File: src/rtl/spi_cfg_master.sv
// spi_cfg_master: host-side SPI master for the chip's configuration register bank.
// Each accepted command becomes one 16-bit frame {rw, addr[6:0], data[7:0]}, MSB first.
// Illegal addresses are answered with an error response and never reach the pads.
module spi_cfg_master #(
   parameter int CLK_DIV     = 4,
   parameter int CS_GAP      = 4,
   parameter int NUM_WR_REGS = 11
) (
   input  logic       clk,
   input  logic       rst,
   input  logic       cmd_valid,
   output logic       cmd_ready,
   input  logic       cmd_rw,
   input  logic [6:0] cmd_addr,
   input  logic [7:0] cmd_wdata,
   output logic       rsp_valid,
   output logic [7:0] rsp_rdata,
   output logic       rsp_err,
   output logic       busy,
   output logic       spi_clk,
   output logic       cs,
   output logic       pico_spi,
   input  logic       poci_spi
);

   localparam logic [2:0] S_IDLE  = 3'd0;
   localparam logic [2:0] S_CHECK = 3'd1;
   localparam logic [2:0] S_SETUP = 3'd2;
   localparam logic [2:0] S_SHIFT = 3'd3;
   localparam logic [2:0] S_HOLD  = 3'd4;
   localparam logic [2:0] S_GAP   = 3'd5;
   localparam logic [2:0] S_RESP  = 3'd6;

   // Counters count down to zero, so they load with "cycles - 1" on state entry.
   localparam logic [7:0] DIV_LOAD = 8'(CLK_DIV - 1);
   localparam logic [7:0] GAP_LOAD = 8'(CS_GAP - 1);
   localparam logic [6:0] MAX_ADDR = 7'(NUM_WR_REGS);

   logic [2:0]  state_q, state_d;
   logic [15:0] shreg_q, shreg_d;
   logic [7:0]  rdata_q, rdata_d;
   logic        rw_q, rw_d;
   logic [7:0]  div_q, div_d;
   logic [3:0]  bit_q, bit_d;
   logic [7:0]  gap_q, gap_d;
   logic        cs_q, cs_d;
   logic        sclk_q, sclk_d;
   logic        pico_q, pico_d;
   logic [7:0]  rsp_rdata_q, rsp_rdata_d;
   logic        rsp_err_q, rsp_err_d;

   // Next-state logic: frame sequencing, serial clock generation and shift/capture.
   always_comb begin
      state_d     = state_q;
      shreg_d     = shreg_q;
      rdata_d     = rdata_q;
      rw_d        = rw_q;
      div_d       = div_q;
      bit_d       = bit_q;
      gap_d       = gap_q;
      cs_d        = cs_q;
      sclk_d      = sclk_q;
      pico_d      = pico_q;
      rsp_rdata_d = rsp_rdata_q;
      rsp_err_d   = rsp_err_q;

      case (state_q)
         S_IDLE: begin
            if (cmd_valid && cmd_ready) begin
               shreg_d = {cmd_rw, cmd_addr, (cmd_rw ? cmd_wdata : 8'h00)};
               rw_d    = cmd_rw;
               rdata_d = 8'h00;
               state_d = S_CHECK;
            end
         end

         S_CHECK: begin
            if ((shreg_q[14:8] == 7'd0) || (shreg_q[14:8] > MAX_ADDR)) begin
               rsp_err_d   = 1'b1;
               rsp_rdata_d = 8'h00;
               state_d     = S_RESP;
            end else begin
               cs_d    = 1'b1;
               sclk_d  = 1'b0;
               pico_d  = shreg_q[15];
               div_d   = DIV_LOAD;
               state_d = S_SETUP;
            end
         end

         S_SETUP: begin
            if (div_q == 8'd0) begin
               sclk_d  = 1'b1;
               bit_d   = 4'd0;
               div_d   = DIV_LOAD;
               state_d = S_SHIFT;
            end else begin
               div_d = div_q - 8'd1;
            end
         end

         S_SHIFT: begin
            if (div_q != 8'd0) begin
               div_d = div_q - 8'd1;
            end else if (sclk_q) begin
               sclk_d  = 1'b0;
               shreg_d = {shreg_q[14:0], 1'b0};
               pico_d  = shreg_q[14];
               div_d   = DIV_LOAD;
               if (bit_q[3]) begin
                  rdata_d = {rdata_q[6:0], poci_spi};
               end
            end else if (bit_q == 4'd15) begin
               div_d   = DIV_LOAD;
               state_d = S_HOLD;
            end else begin
               bit_d  = bit_q + 4'd1;
               sclk_d = 1'b1;
               div_d  = DIV_LOAD;
            end
         end

         S_HOLD: begin
            if (div_q == 8'd0) begin
               cs_d    = 1'b0;
               pico_d  = 1'b0;
               gap_d   = GAP_LOAD;
               state_d = S_GAP;
            end else begin
               div_d = div_q - 8'd1;
            end
         end

         S_GAP: begin
            if (gap_q == 8'd0) begin
               rsp_err_d   = 1'b0;
               rsp_rdata_d = rw_q ? 8'h00 : rdata_q;
               state_d     = S_RESP;
            end else begin
               gap_d = gap_q - 8'd1;
            end
         end

         S_RESP: begin
            state_d = S_IDLE;
         end

         default: begin
            state_d = S_IDLE;
         end
      endcase
   end

   // State registers; reset drops cs and spi_clk at once, aborting any frame in flight.
   always_ff @(posedge clk or posedge rst) begin
      if (rst) begin
         state_q     <= S_IDLE;
         shreg_q     <= 16'h0000;
         rdata_q     <= 8'h00;
         rw_q        <= 1'b0;
         div_q       <= 8'd0;
         bit_q       <= 4'd0;
         gap_q       <= 8'd0;
         cs_q        <= 1'b0;
         sclk_q      <= 1'b0;
         pico_q      <= 1'b0;
         rsp_rdata_q <= 8'h00;
         rsp_err_q   <= 1'b0;
      end else begin
         state_q     <= state_d;
         shreg_q     <= shreg_d;
         rdata_q     <= rdata_d;
         rw_q        <= rw_d;
         div_q       <= div_d;
         bit_q       <= bit_d;
         gap_q       <= gap_d;
         cs_q        <= cs_d;
         sclk_q      <= sclk_d;
         pico_q      <= pico_d;
         rsp_rdata_q <= rsp_rdata_d;
         rsp_err_q   <= rsp_err_d;
      end
   end

   assign cmd_ready = (state_q == S_IDLE) && !rst;
   assign busy      = (state_q != S_IDLE);
   assign rsp_valid = (state_q == S_RESP);
   assign rsp_rdata = rsp_rdata_q;
   assign rsp_err   = rsp_err_q;
   assign spi_clk   = sclk_q;
   assign cs        = cs_q;
   assign pico_spi  = pico_q;

endmodule

File: config.mk
export PLATFORM = ihp-sg13g2
export DESIGN_NAME = spi_cfg_master
export DESIGN_NICKNAME = d
export VERILOG_FILES = /design/src/rtl/spi_cfg_master.sv
export SDC_FILE = /design/constraint.sdc
export NUM_CORES = 1
export LEC_CHECK = 0
export BUFFER_PORTS_ARGS = -buffer_cell sg13g2_buf_2
export CORE_MARGIN = 20
export CORE_UTILIZATION = 40
export CTS_CLUSTER_DIAMETER = 80
export DETAILED_ROUTE_END_ITERATION = 8
export PLACE_DENSITY_LB_ADDON = 0.1
export SLEW_MARGIN = 10
export SYNTH_ARGS = -nofsm -noshare
export SYNTH_HDL_FRONTEND = slang
export SYNTH_SLANG_ARGS = --single-unit
export TNS_END_PERCENT = 30
File: constraint.sdc
create_clock -name clk -period 2.3 [get_ports clk]
set_clock_uncertainty 0.05 [all_clocks]
set_input_delay 0.115 -clock clk [delete_from_list [all_inputs] [get_ports clk]]
set_output_delay 0.115 -clock clk [all_outputs]
set_load 0.005 [all_outputs]
==> results.toml, run 1 <==
[global_route]
gr-usage-all-layers_pct = 5.59
grt_pass1_wl_um = 16300
grtUsagemetal4_pct = 0
grtUsagemetal3_pct = 9.16
grt_pass1_vias = 2681
antenna_found_initial = 0
use_metal2_pct = 13.7
grt_max_degree = 17
grt.busiest_layer = "Metal2"
gr-total-overflow = 0

[synth]
synth_top_area_share_pct = 51.7
yosysWarnings = 1
synth_top_cell_by_area = "dfrbpq_1"
yosysSeqAreaShare_pct = 51.7
synth-seq-cells = 60
syn_inst = 335
netlist_area_sq_um = 5690
synth.distinct_cells = 30
synthesis.nets = 355
avgSynthCellArea_sq_um = 17.0
yosys-top-cells-area = "dfrbpq_1, mux2_1, o21ai_1"
synth_flop_cell = "dfrbpq_1"

[power]
leakage_uw = 0.466
clkPwrFrac_pct = 20.2
p_total_uw = 4120
pwr-share-seq_pct = 51.5
intPower_uw = 2980
peakVddDrop_uv = 4210
combPwrFrac_pct = 28.3
switching_power_uw = 1140
power.switching_fraction_pct = 27.6
powerDensity_nw_per_um2 = 624

[critical_path]
end_kind = "flip-flop"
cp-start-kind = "flip-flop"
arrival_ns = 1.77
setup.worst_path.class = "reg -> reg"
worst_ep_required_time_ns = 2.45
critical_path_peak_fanout = 7

[run_status]
status = "finished, violations left"
violations = "max-fanout violations"

[detailed_routing]
drtIter0Drc = 150
ant_nets = 0
avgRoutedWirePerCell_um = 24.4
drc = 0
wl_metal3_um = 4540
wl_metal2_um = 5280
viasPerCell = 6.21
wl_metal4_um = 145
drt-pass1-iter-count = 5
vias = 2535
finalWirelength_um = 9970

[timing]
worst_pin_slew_ns = 0.505
slew_headroom_pct = 79.8
grt_setup_unrepaired = "false"
min_period_ns = 1.61
holdWs_ns = 0.0161
setup_violations = 0
setup_tns_ns = 0
layout_setup_ws_ns = 0.687
max_freq_mhz = 620
fin_crit_sh_pct = 70.1
hold_violations = 0
drv_fanout = 1
slew_violations = 0

[place]
port_buffers = 34
dp_hpwl_um = 7350
place_congestion = 0.511
dp_worst_setup_slack_ns = 0.701

[die]
dieWidth_um = 159
core_sq_um = 13500
initial_utilization_pct = 42.1
rows = 30
pin_count = 35
die_y_um = 159
n_tap_cell = 0
die_area_sq_um = 25400

[finish]
drive_above_1_share_pct = 14.2
utilization_pct = 48.9
areaGrowthSynthToFinish_pct = 16.1
antenna_cells = 0
fin_nets = 426

[cts]
clkTransAtPathRegs_ns = 0.03
cts_root_buf = "buf_4"
cts-resized-gates = 0
cts.repair_timing.setup_buffer_count = 0
cts_tree = "done"
cts.sinks = 60
clk_latency_ns = 0.33
numCtsBuffers = 17
cts_max_level = 4
cts_max_path_buffers = 2

[hold_path]
min_path_type = "in -> reg"

[flow_run]
maxCapViolCount = 0
## cells by family after synthesis
family / count (synthesis) / synth area share (%)
AO/OA/AOI/OAI: 85 / 14.5
buffers and inverters: 41 / 4.98
flip-flops: 60 / 51.7
multiplexers: 29 / 9.25
AND/OR/NAND/NOR: 120 / 19.6
## synthesized netlist by cell type, types with 7 or more instances
library cell	instances
a21oi_1	21
nand2b_1	7
nor3_1	18
or2_1	7
dfrbpq_1	60
mux2_1	29
nand3_1	7
o21ai_1	49
inv_1	25
buf_1	10
nor2_1	17
nand2_1	27
and3_1	8
## final cells by class
type                    count  area (sq um)
multi-input cells         234          2460
clock buffers              17           392
clock inverters             4          21.8
fillers                   800          6900
inverters                  25           136
flip-flops and latches     60          2940
repair buffers             68           648
## sequential cells by signal (all words and copies together), names as in the netlist, 3 cells and up
name	flops
shreg_q	16
rsp_rdata	8
bit_q	4
gap_q	8
div_q	8
state_q	3
rdata_q	8
## stage by stage
stage / area, sq um / std cells
2_1_floorplan: 5690 / 335
3_3_place_gp: 6020 / 377
3_5_place_dp: 6020 / 377
4_1_cts: 6580 / 407
5_1_grt: 6600 / 408
6_report: 6600 / 408
## power groups by stage
stage / registers, uW / clock network [uW] / logic, uW
detailed placement: 2140 / 0 / 1150
global placement: 2140 / 0 / 1150
floorplan: 2080 / 0 / 921
CTS: 2120 / 855 / 1170
finish: 2120 / 833 / 1160
global route: 2160 / 897 / 1310
## worst max-delay path: stages (launching register included)
cell	delay (ns)
dfrbpq_1	0.19
buf_1	0.13
nand3b_1	0.25
nor4_2	0.30
nor2_2	0.16
buf_1	0.15
buf_1	0.15
o21ai_1	0.10
## placed cells by master (no fill, tap or decap), drive strengths merged
master / netlist / layout
a21o: 5 / 5
a21oi: 22 / 22
a221oi: 4 / 4
a22oi: 5 / 5
and2: 4 / 4
and3: 8 / 8
buf: 16 / 75
dfrbpq: 60 / 60
dlygate4sd3: 0 / 10
inv: 25 / 29
mux2: 29 / 29
nand2: 28 / 28
nand2b: 7 / 7
nand3: 7 / 7
nand3b: 2 / 2
nand4: 1 / 1
nor2: 19 / 19
nor2b: 6 / 6
nor3: 18 / 18
nor4: 8 / 8
o21ai: 49 / 49
or2: 7 / 7
or3: 2 / 2
or4: 3 / 3
## path summary, 6_finish.rpt
path | depth (start not counted) | to | slack [ns] | start
max | 7 | shreg_q[2] | 0.69 | state_q[1]
min in group asynchronous | 2 | shreg_q[6] | 0.03 | rst
min reg2reg | 2 | rdata_q[4] | 0.23 | rdata_q[4]
max reg2reg | 7 | shreg_q[2] | 0.69 | state_q[1]
min | 3 | shreg_q[12] | 0.02 | cmd_addr[4]
max in group asynchronous | 5 | div_q[6] | 1.50 | rst
## per-layer routing
| layer | vias to the layer above | part of all wire, % |
|---|---|---|
| Metal1 | 1361 | - |
| Metal2 | 1136 | 53 |
| Metal3 | 35 | 46 |
| Metal4 | 3 | 1.5 |
| Metal5 | - | 0.070 |
## what timing repair did
action,4_1_cts,5_1_grt
hold endpoints to repair,9,1
hold buffers,9,1
setup endpoints to repair,0,0
Note: power is estimated with default switching activity, not from simulation.
==> run 2: changes to the inputs <==
clock period = 1.49 ns   (was 2.3 ns; I/O delays follow)
==> results.toml, run 2 (same netlist as run 1, synthesis figures left out) <==
[timing]
hold_violations = 0
grt_setup_unrepaired = "false"
fin_crit_sh_pct = 92.6
setup_tns_ns = 0
min_period_ns = 1.38
max_freq_mhz = 725
drv_fanout = 1
worst_pin_slew_ns = 0.321
slew_headroom_pct = 87.2
setup_violations = 0
slew_violations = 0

[detailed_routing]
finalWirelength_um = 10300
drtIter0Drc = 93
ant_nets = 0
drt-pass1-iter-count = 4
vias = 2676
viasPerCell = 6.14
drc = 0
avgRoutedWirePerCell_um = 23.5

[die]
die_area_sq_um = 25400
n_tap_cell = 0
pin_count = 35
core_sq_um = 13500
die_y_um = 159
rows = 30
initial_utilization_pct = 42.1
dieWidth_um = 159

[cts]
cts_tree = "done"
cts_max_level = 4
cts_root_buf = "buf_4"
clkTransAtPathRegs_ns = 0.03
cts-resized-gates = 0
cts_max_path_buffers = 2
cts.sinks = 60
clk_latency_ns = 0.33
numCtsBuffers = 17

[global_route]
grt_max_degree = 17
antenna_found_initial = 0
grt_pass1_wl_um = 17000
gr-total-overflow = 0
grt_pass1_vias = 2846
gr-usage-all-layers_pct = 5.82

[critical_path]
cp-start-kind = "flip-flop"
critical_path_peak_fanout = 8
arrival_ns = 1.54
setup.worst_path.class = "reg -> reg"
end_kind = "flip-flop"
worst_ep_required_time_ns = 1.65

[finish]
drive_above_1_share_pct = 13.5
final_common_cell = "dfrbpq_1"
areaGrowthSynthToFinish_pct = 20.8
layout.cells.non_filler = 436
top_register = "shreg_q"
fin_nets = 454
final_cell_mix = "dfrbpq_1, o21ai_1, buf_1, buf_2"
antenna_cells = 0
largest_reg_flops = 16

[power]
clkPwrFrac_pct = 19.9
pwr-share-seq_pct = 50.7
peakVddDrop_uv = 9120
switching_power_uw = 1790
intPower_uw = 4660
p_total_uw = 6450
power.switching_fraction_pct = 27.8
combPwrFrac_pct = 29.4
leakage_uw = 0.453
powerDensity_nw_per_um2 = 939

[place]
port_buffers = 34
place_congestion = 0.510
dp_hpwl_um = 7540
dp.cells = 398

[run_status]
status = "finished, violations left"
violations = "max-fanout violations"

[flow_run]
maxCapViolCount = 0

[hold_path]
min_path_type = "in -> reg"
[run 2: cell types whose count changed in the layout (fill, tap and decap cells not counted), sizes merged]
| cell | delta |
|---|---|
| dlygate4sd3 | +7 |
| buf | +21 |
[run 2: critical path: stages, from the launching register on]
cell	delay, ns
dfrbpq_1	0.22
or4_1	0.28
nor4_2	0.26
nor2_2	0.17
buf_2	0.15
mux2_1	0.14
[run 2: timing repair]
item / CTS / global route
setup buffers: 0 / 0
hold buffers: 17 / 0
endpoints found under the hold margin: 17 / 0
[run 2: path summary, 6_finish.rpt]
kind	start	cells after the start	slack (ns)	end
worst max-delay path	div_q[0]	5	0.11	shreg_q[9]
worst min-delay path	cmd_valid	4	0.06	rw_q
worst max register to register	div_q[0]	5	0.11	shreg_q[9]
worst min register to register	rdata_q[7]	2	0.23	rdata_q[7]
max in group asynchronous	rst	4	0.96	div_q[3]
min in group asynchronous	rst	3	0.12	shreg_q[12]
[run 2: final cells by class]
type                    instances  area (sq um)
multi-input cells             234          2460
clock buffers                  17           392
flip-flops and latches         60          2940
clock inverters                 4          21.8
inverters                      25           136
fillers                       784          6630
repair buffers                 96           916
[run 2: per-stage QoR]
stage | cell area (sq um) | utilization [%] | hold slack (ns) | setup slack [ns]
2_1_floorplan | 5690 | - | 0.126 | 0.105
4_1_cts | 6870 | 50.9 | 0.0597 | 0.115
6_report | 6870 | 50.9 | 0.0613 | 0.110
3_5_place_dp | 6180 | 45.8 | 0.202 | 0.123
3_3_place_gp | 6180 | 45.8 | 0.202 | 0.136
5_1_grt | 6870 | 50.9 | 0.0724 | 0.0272
[run 2: power by group through the flow]
stage	Sequential, uW	Clock (uW)	Combinational, uW
2_1_floorplan	3210	0	1420
3_3_place_gp	3290	0	1860
3_5_place_dp	3290	0	1870
4_1_cts	3280	1310	1910
5_1_grt	3330	1380	2140
6_report	3270	1290	1900
[run 2: per-layer routing]
layer | global-route usage, % | routed length [um] | up-vias
Metal5 | 0 | 0 | -
Metal4 | 0 | 211 | 0
Metal3 | 9.08 | 4580 | 42
Metal2 | 14.9 | 5470 | 1214
Metal1 | - | - | 1420
==> run 3: changes to the inputs <==
PLACE_DENSITY = 0.55   (was default)
PLACE_DENSITY_LB_ADDON = default   (was 0.1)
SKIP_CTS_REPAIR_TIMING = 1   (was default)
==> results.toml, run 3 (same netlist as run 1, synthesis figures left out) <==
[run_status]
status = "finished, violations left"
violations = "negative hold slack, max-fanout violations"

[critical_path]
cp-startpoint = "div_q[0]"
path_cells = "or4_1 -> nor4_2 -> nor2_2 -> buf_2 -> mux2_1"
worst_ep_required_time_ns = 1.65
reg2reg_depth = 5
critPathSlowestCell = "or4_1"
end_kind = "flip-flop"
arrival_ns = 1.51
rrSetupSlack_ns = 0.14
timing.rr.end = "shreg_q[9]"
max_stage_delay_ns = 0.27
reg2reg_from = "div_q[0]"
cp_top_family = "simple AND/OR/NAND/NOR gates"
cp-start-kind = "flip-flop"
setup.worst_path.class = "reg -> reg"
critical_path_peak_fanout = 7
crit_buf_inv = 1

[power]
powerDensity_nw_per_um2 = 946
leakage_uw = 0.453
peakVddDrop_uv = 22500

[finish]
fin_nets = 446
antenna_cells = 0
final_cell_mix = "dfrbpq_1, o21ai_1, buf_2, buf_1"
top_register = "shreg_q"
drive_above_1_share_pct = 15.2
utilization_pct = 50.4
final_common_cell = "dfrbpq_1"
largest_reg_flops = 16
layout.cells.non_filler = 428
filler_cell_count = 803
areaGrowthSynthToFinish_pct = 19.7

[detailed_routing]
drtIter0Drc = 99
ant_nets = 0
vias = 2624
viasPerCell = 6.13
finalWirelength_um = 10000
drt-pass1-iter-count = 4
avgRoutedWirePerCell_um = 23.4
drc = 0

[timing]
setup_tns_ns = 0
holdWs_ns = -0.00587
setup_violations = 0
hold_violations = 2
slew_headroom_pct = 88.8
drv_fanout = 1
grt_setup_unrepaired = "false"
max_freq_mhz = 739
min_period_ns = 1.35
fin_crit_sh_pct = 90.9
layout_setup_ws_ns = 0.136
worst_pin_slew_ns = 0.281
slew_violations = 0

[die]
core_sq_um = 13500
die_area_sq_um = 25400
dieWidth_um = 159
rows = 30
initial_utilization_pct = 42.1
n_tap_cell = 0
pin_count = 35
die_y_um = 159

[global_route]
gr-total-overflow = 0
grt_pass1_vias = 2655
grt_pass1_wl_um = 16200
grt_max_degree = 17
antenna_found_initial = 0
gr-usage-all-layers_pct = 5.50

[cts]
cts_max_level = 4
cts_root_buf = "buf_4"
numCtsBuffers = 17
cts.sinks = 60
cts_max_path_buffers = 2
clk_latency_ns = 0.33
clkTransAtPathRegs_ns = 0.03
cts_tree = "done"

[place]
dp_worst_setup_slack_ns = 0.0441
place_congestion = 0.520
dp_hpwl_um = 7460
port_buffers = 34
dp.cells = 390

[hold_path]
min_path_type = "in -> reg"
worstHoldEndpoint = "shreg_q[10]"
holdPathStages = 3
worstHoldStart = "cmd_addr[2]"

[flow_run]
maxCapViolCount = 0
## run 3: changes by cell type in the layout (fill, tap and decap cells not counted), sizes merged
cell,delta
buf,-6
dlygate4sd3,-2
## run 3: tightest hold or removal path, stage by stage
cell	delay, ns
buf_2	0.05
mux2_1	0.09
mux2_1	0.09
## run 3: worst max path at each step
stage              endpoint  cells after the start
5_1_grt        rsp_rdata[0]                      5
3_3_place_gp       div_q[4]                      5
2_1_floorplan      bit_q[0]                      1
3_5_place_dp       div_q[0]                      5
4_1_cts            div_q[0]                      5
6_report         shreg_q[9]                      5
## run 3: power breakdown
part / internal (uW) / switching (uW) / total, uW
clock: 815 / 464 / 1280
sequential: 2980 / 280 / 3260
combinational: 863 / 1030 / 1890
## run 3: per-layer routing
layer,track usage [%],vias up,routed length [um]
Metal1,-,1405,-
Metal2,13.6,1174,5290
Metal3,8.95,45,4460
Metal4,0,0,257
Metal5,0,-,0
## run 3: cell type report
cell class / instances / area [sq um] / area share (%)
flip-flops and latches: 60 / 2940 / 43.2
multi-input cells: 234 / 2460 / 36.2
repair buffers: 88 / 851 / 12.5
clock buffers: 17 / 392 / 5.76
inverters: 25 / 136 / 2.00
clock inverters: 4 / 21.8 / 0.320
## run 3: through the flow
step / area [sq um] / power (uW)
final: 6800 / 6430
after global routing: 6800 / 6810
after CTS: 6540 / 6430
after detailed placement: 6130 / 5130
after global placement: 6130 / 5120
after floorplan: 5690 / 4630
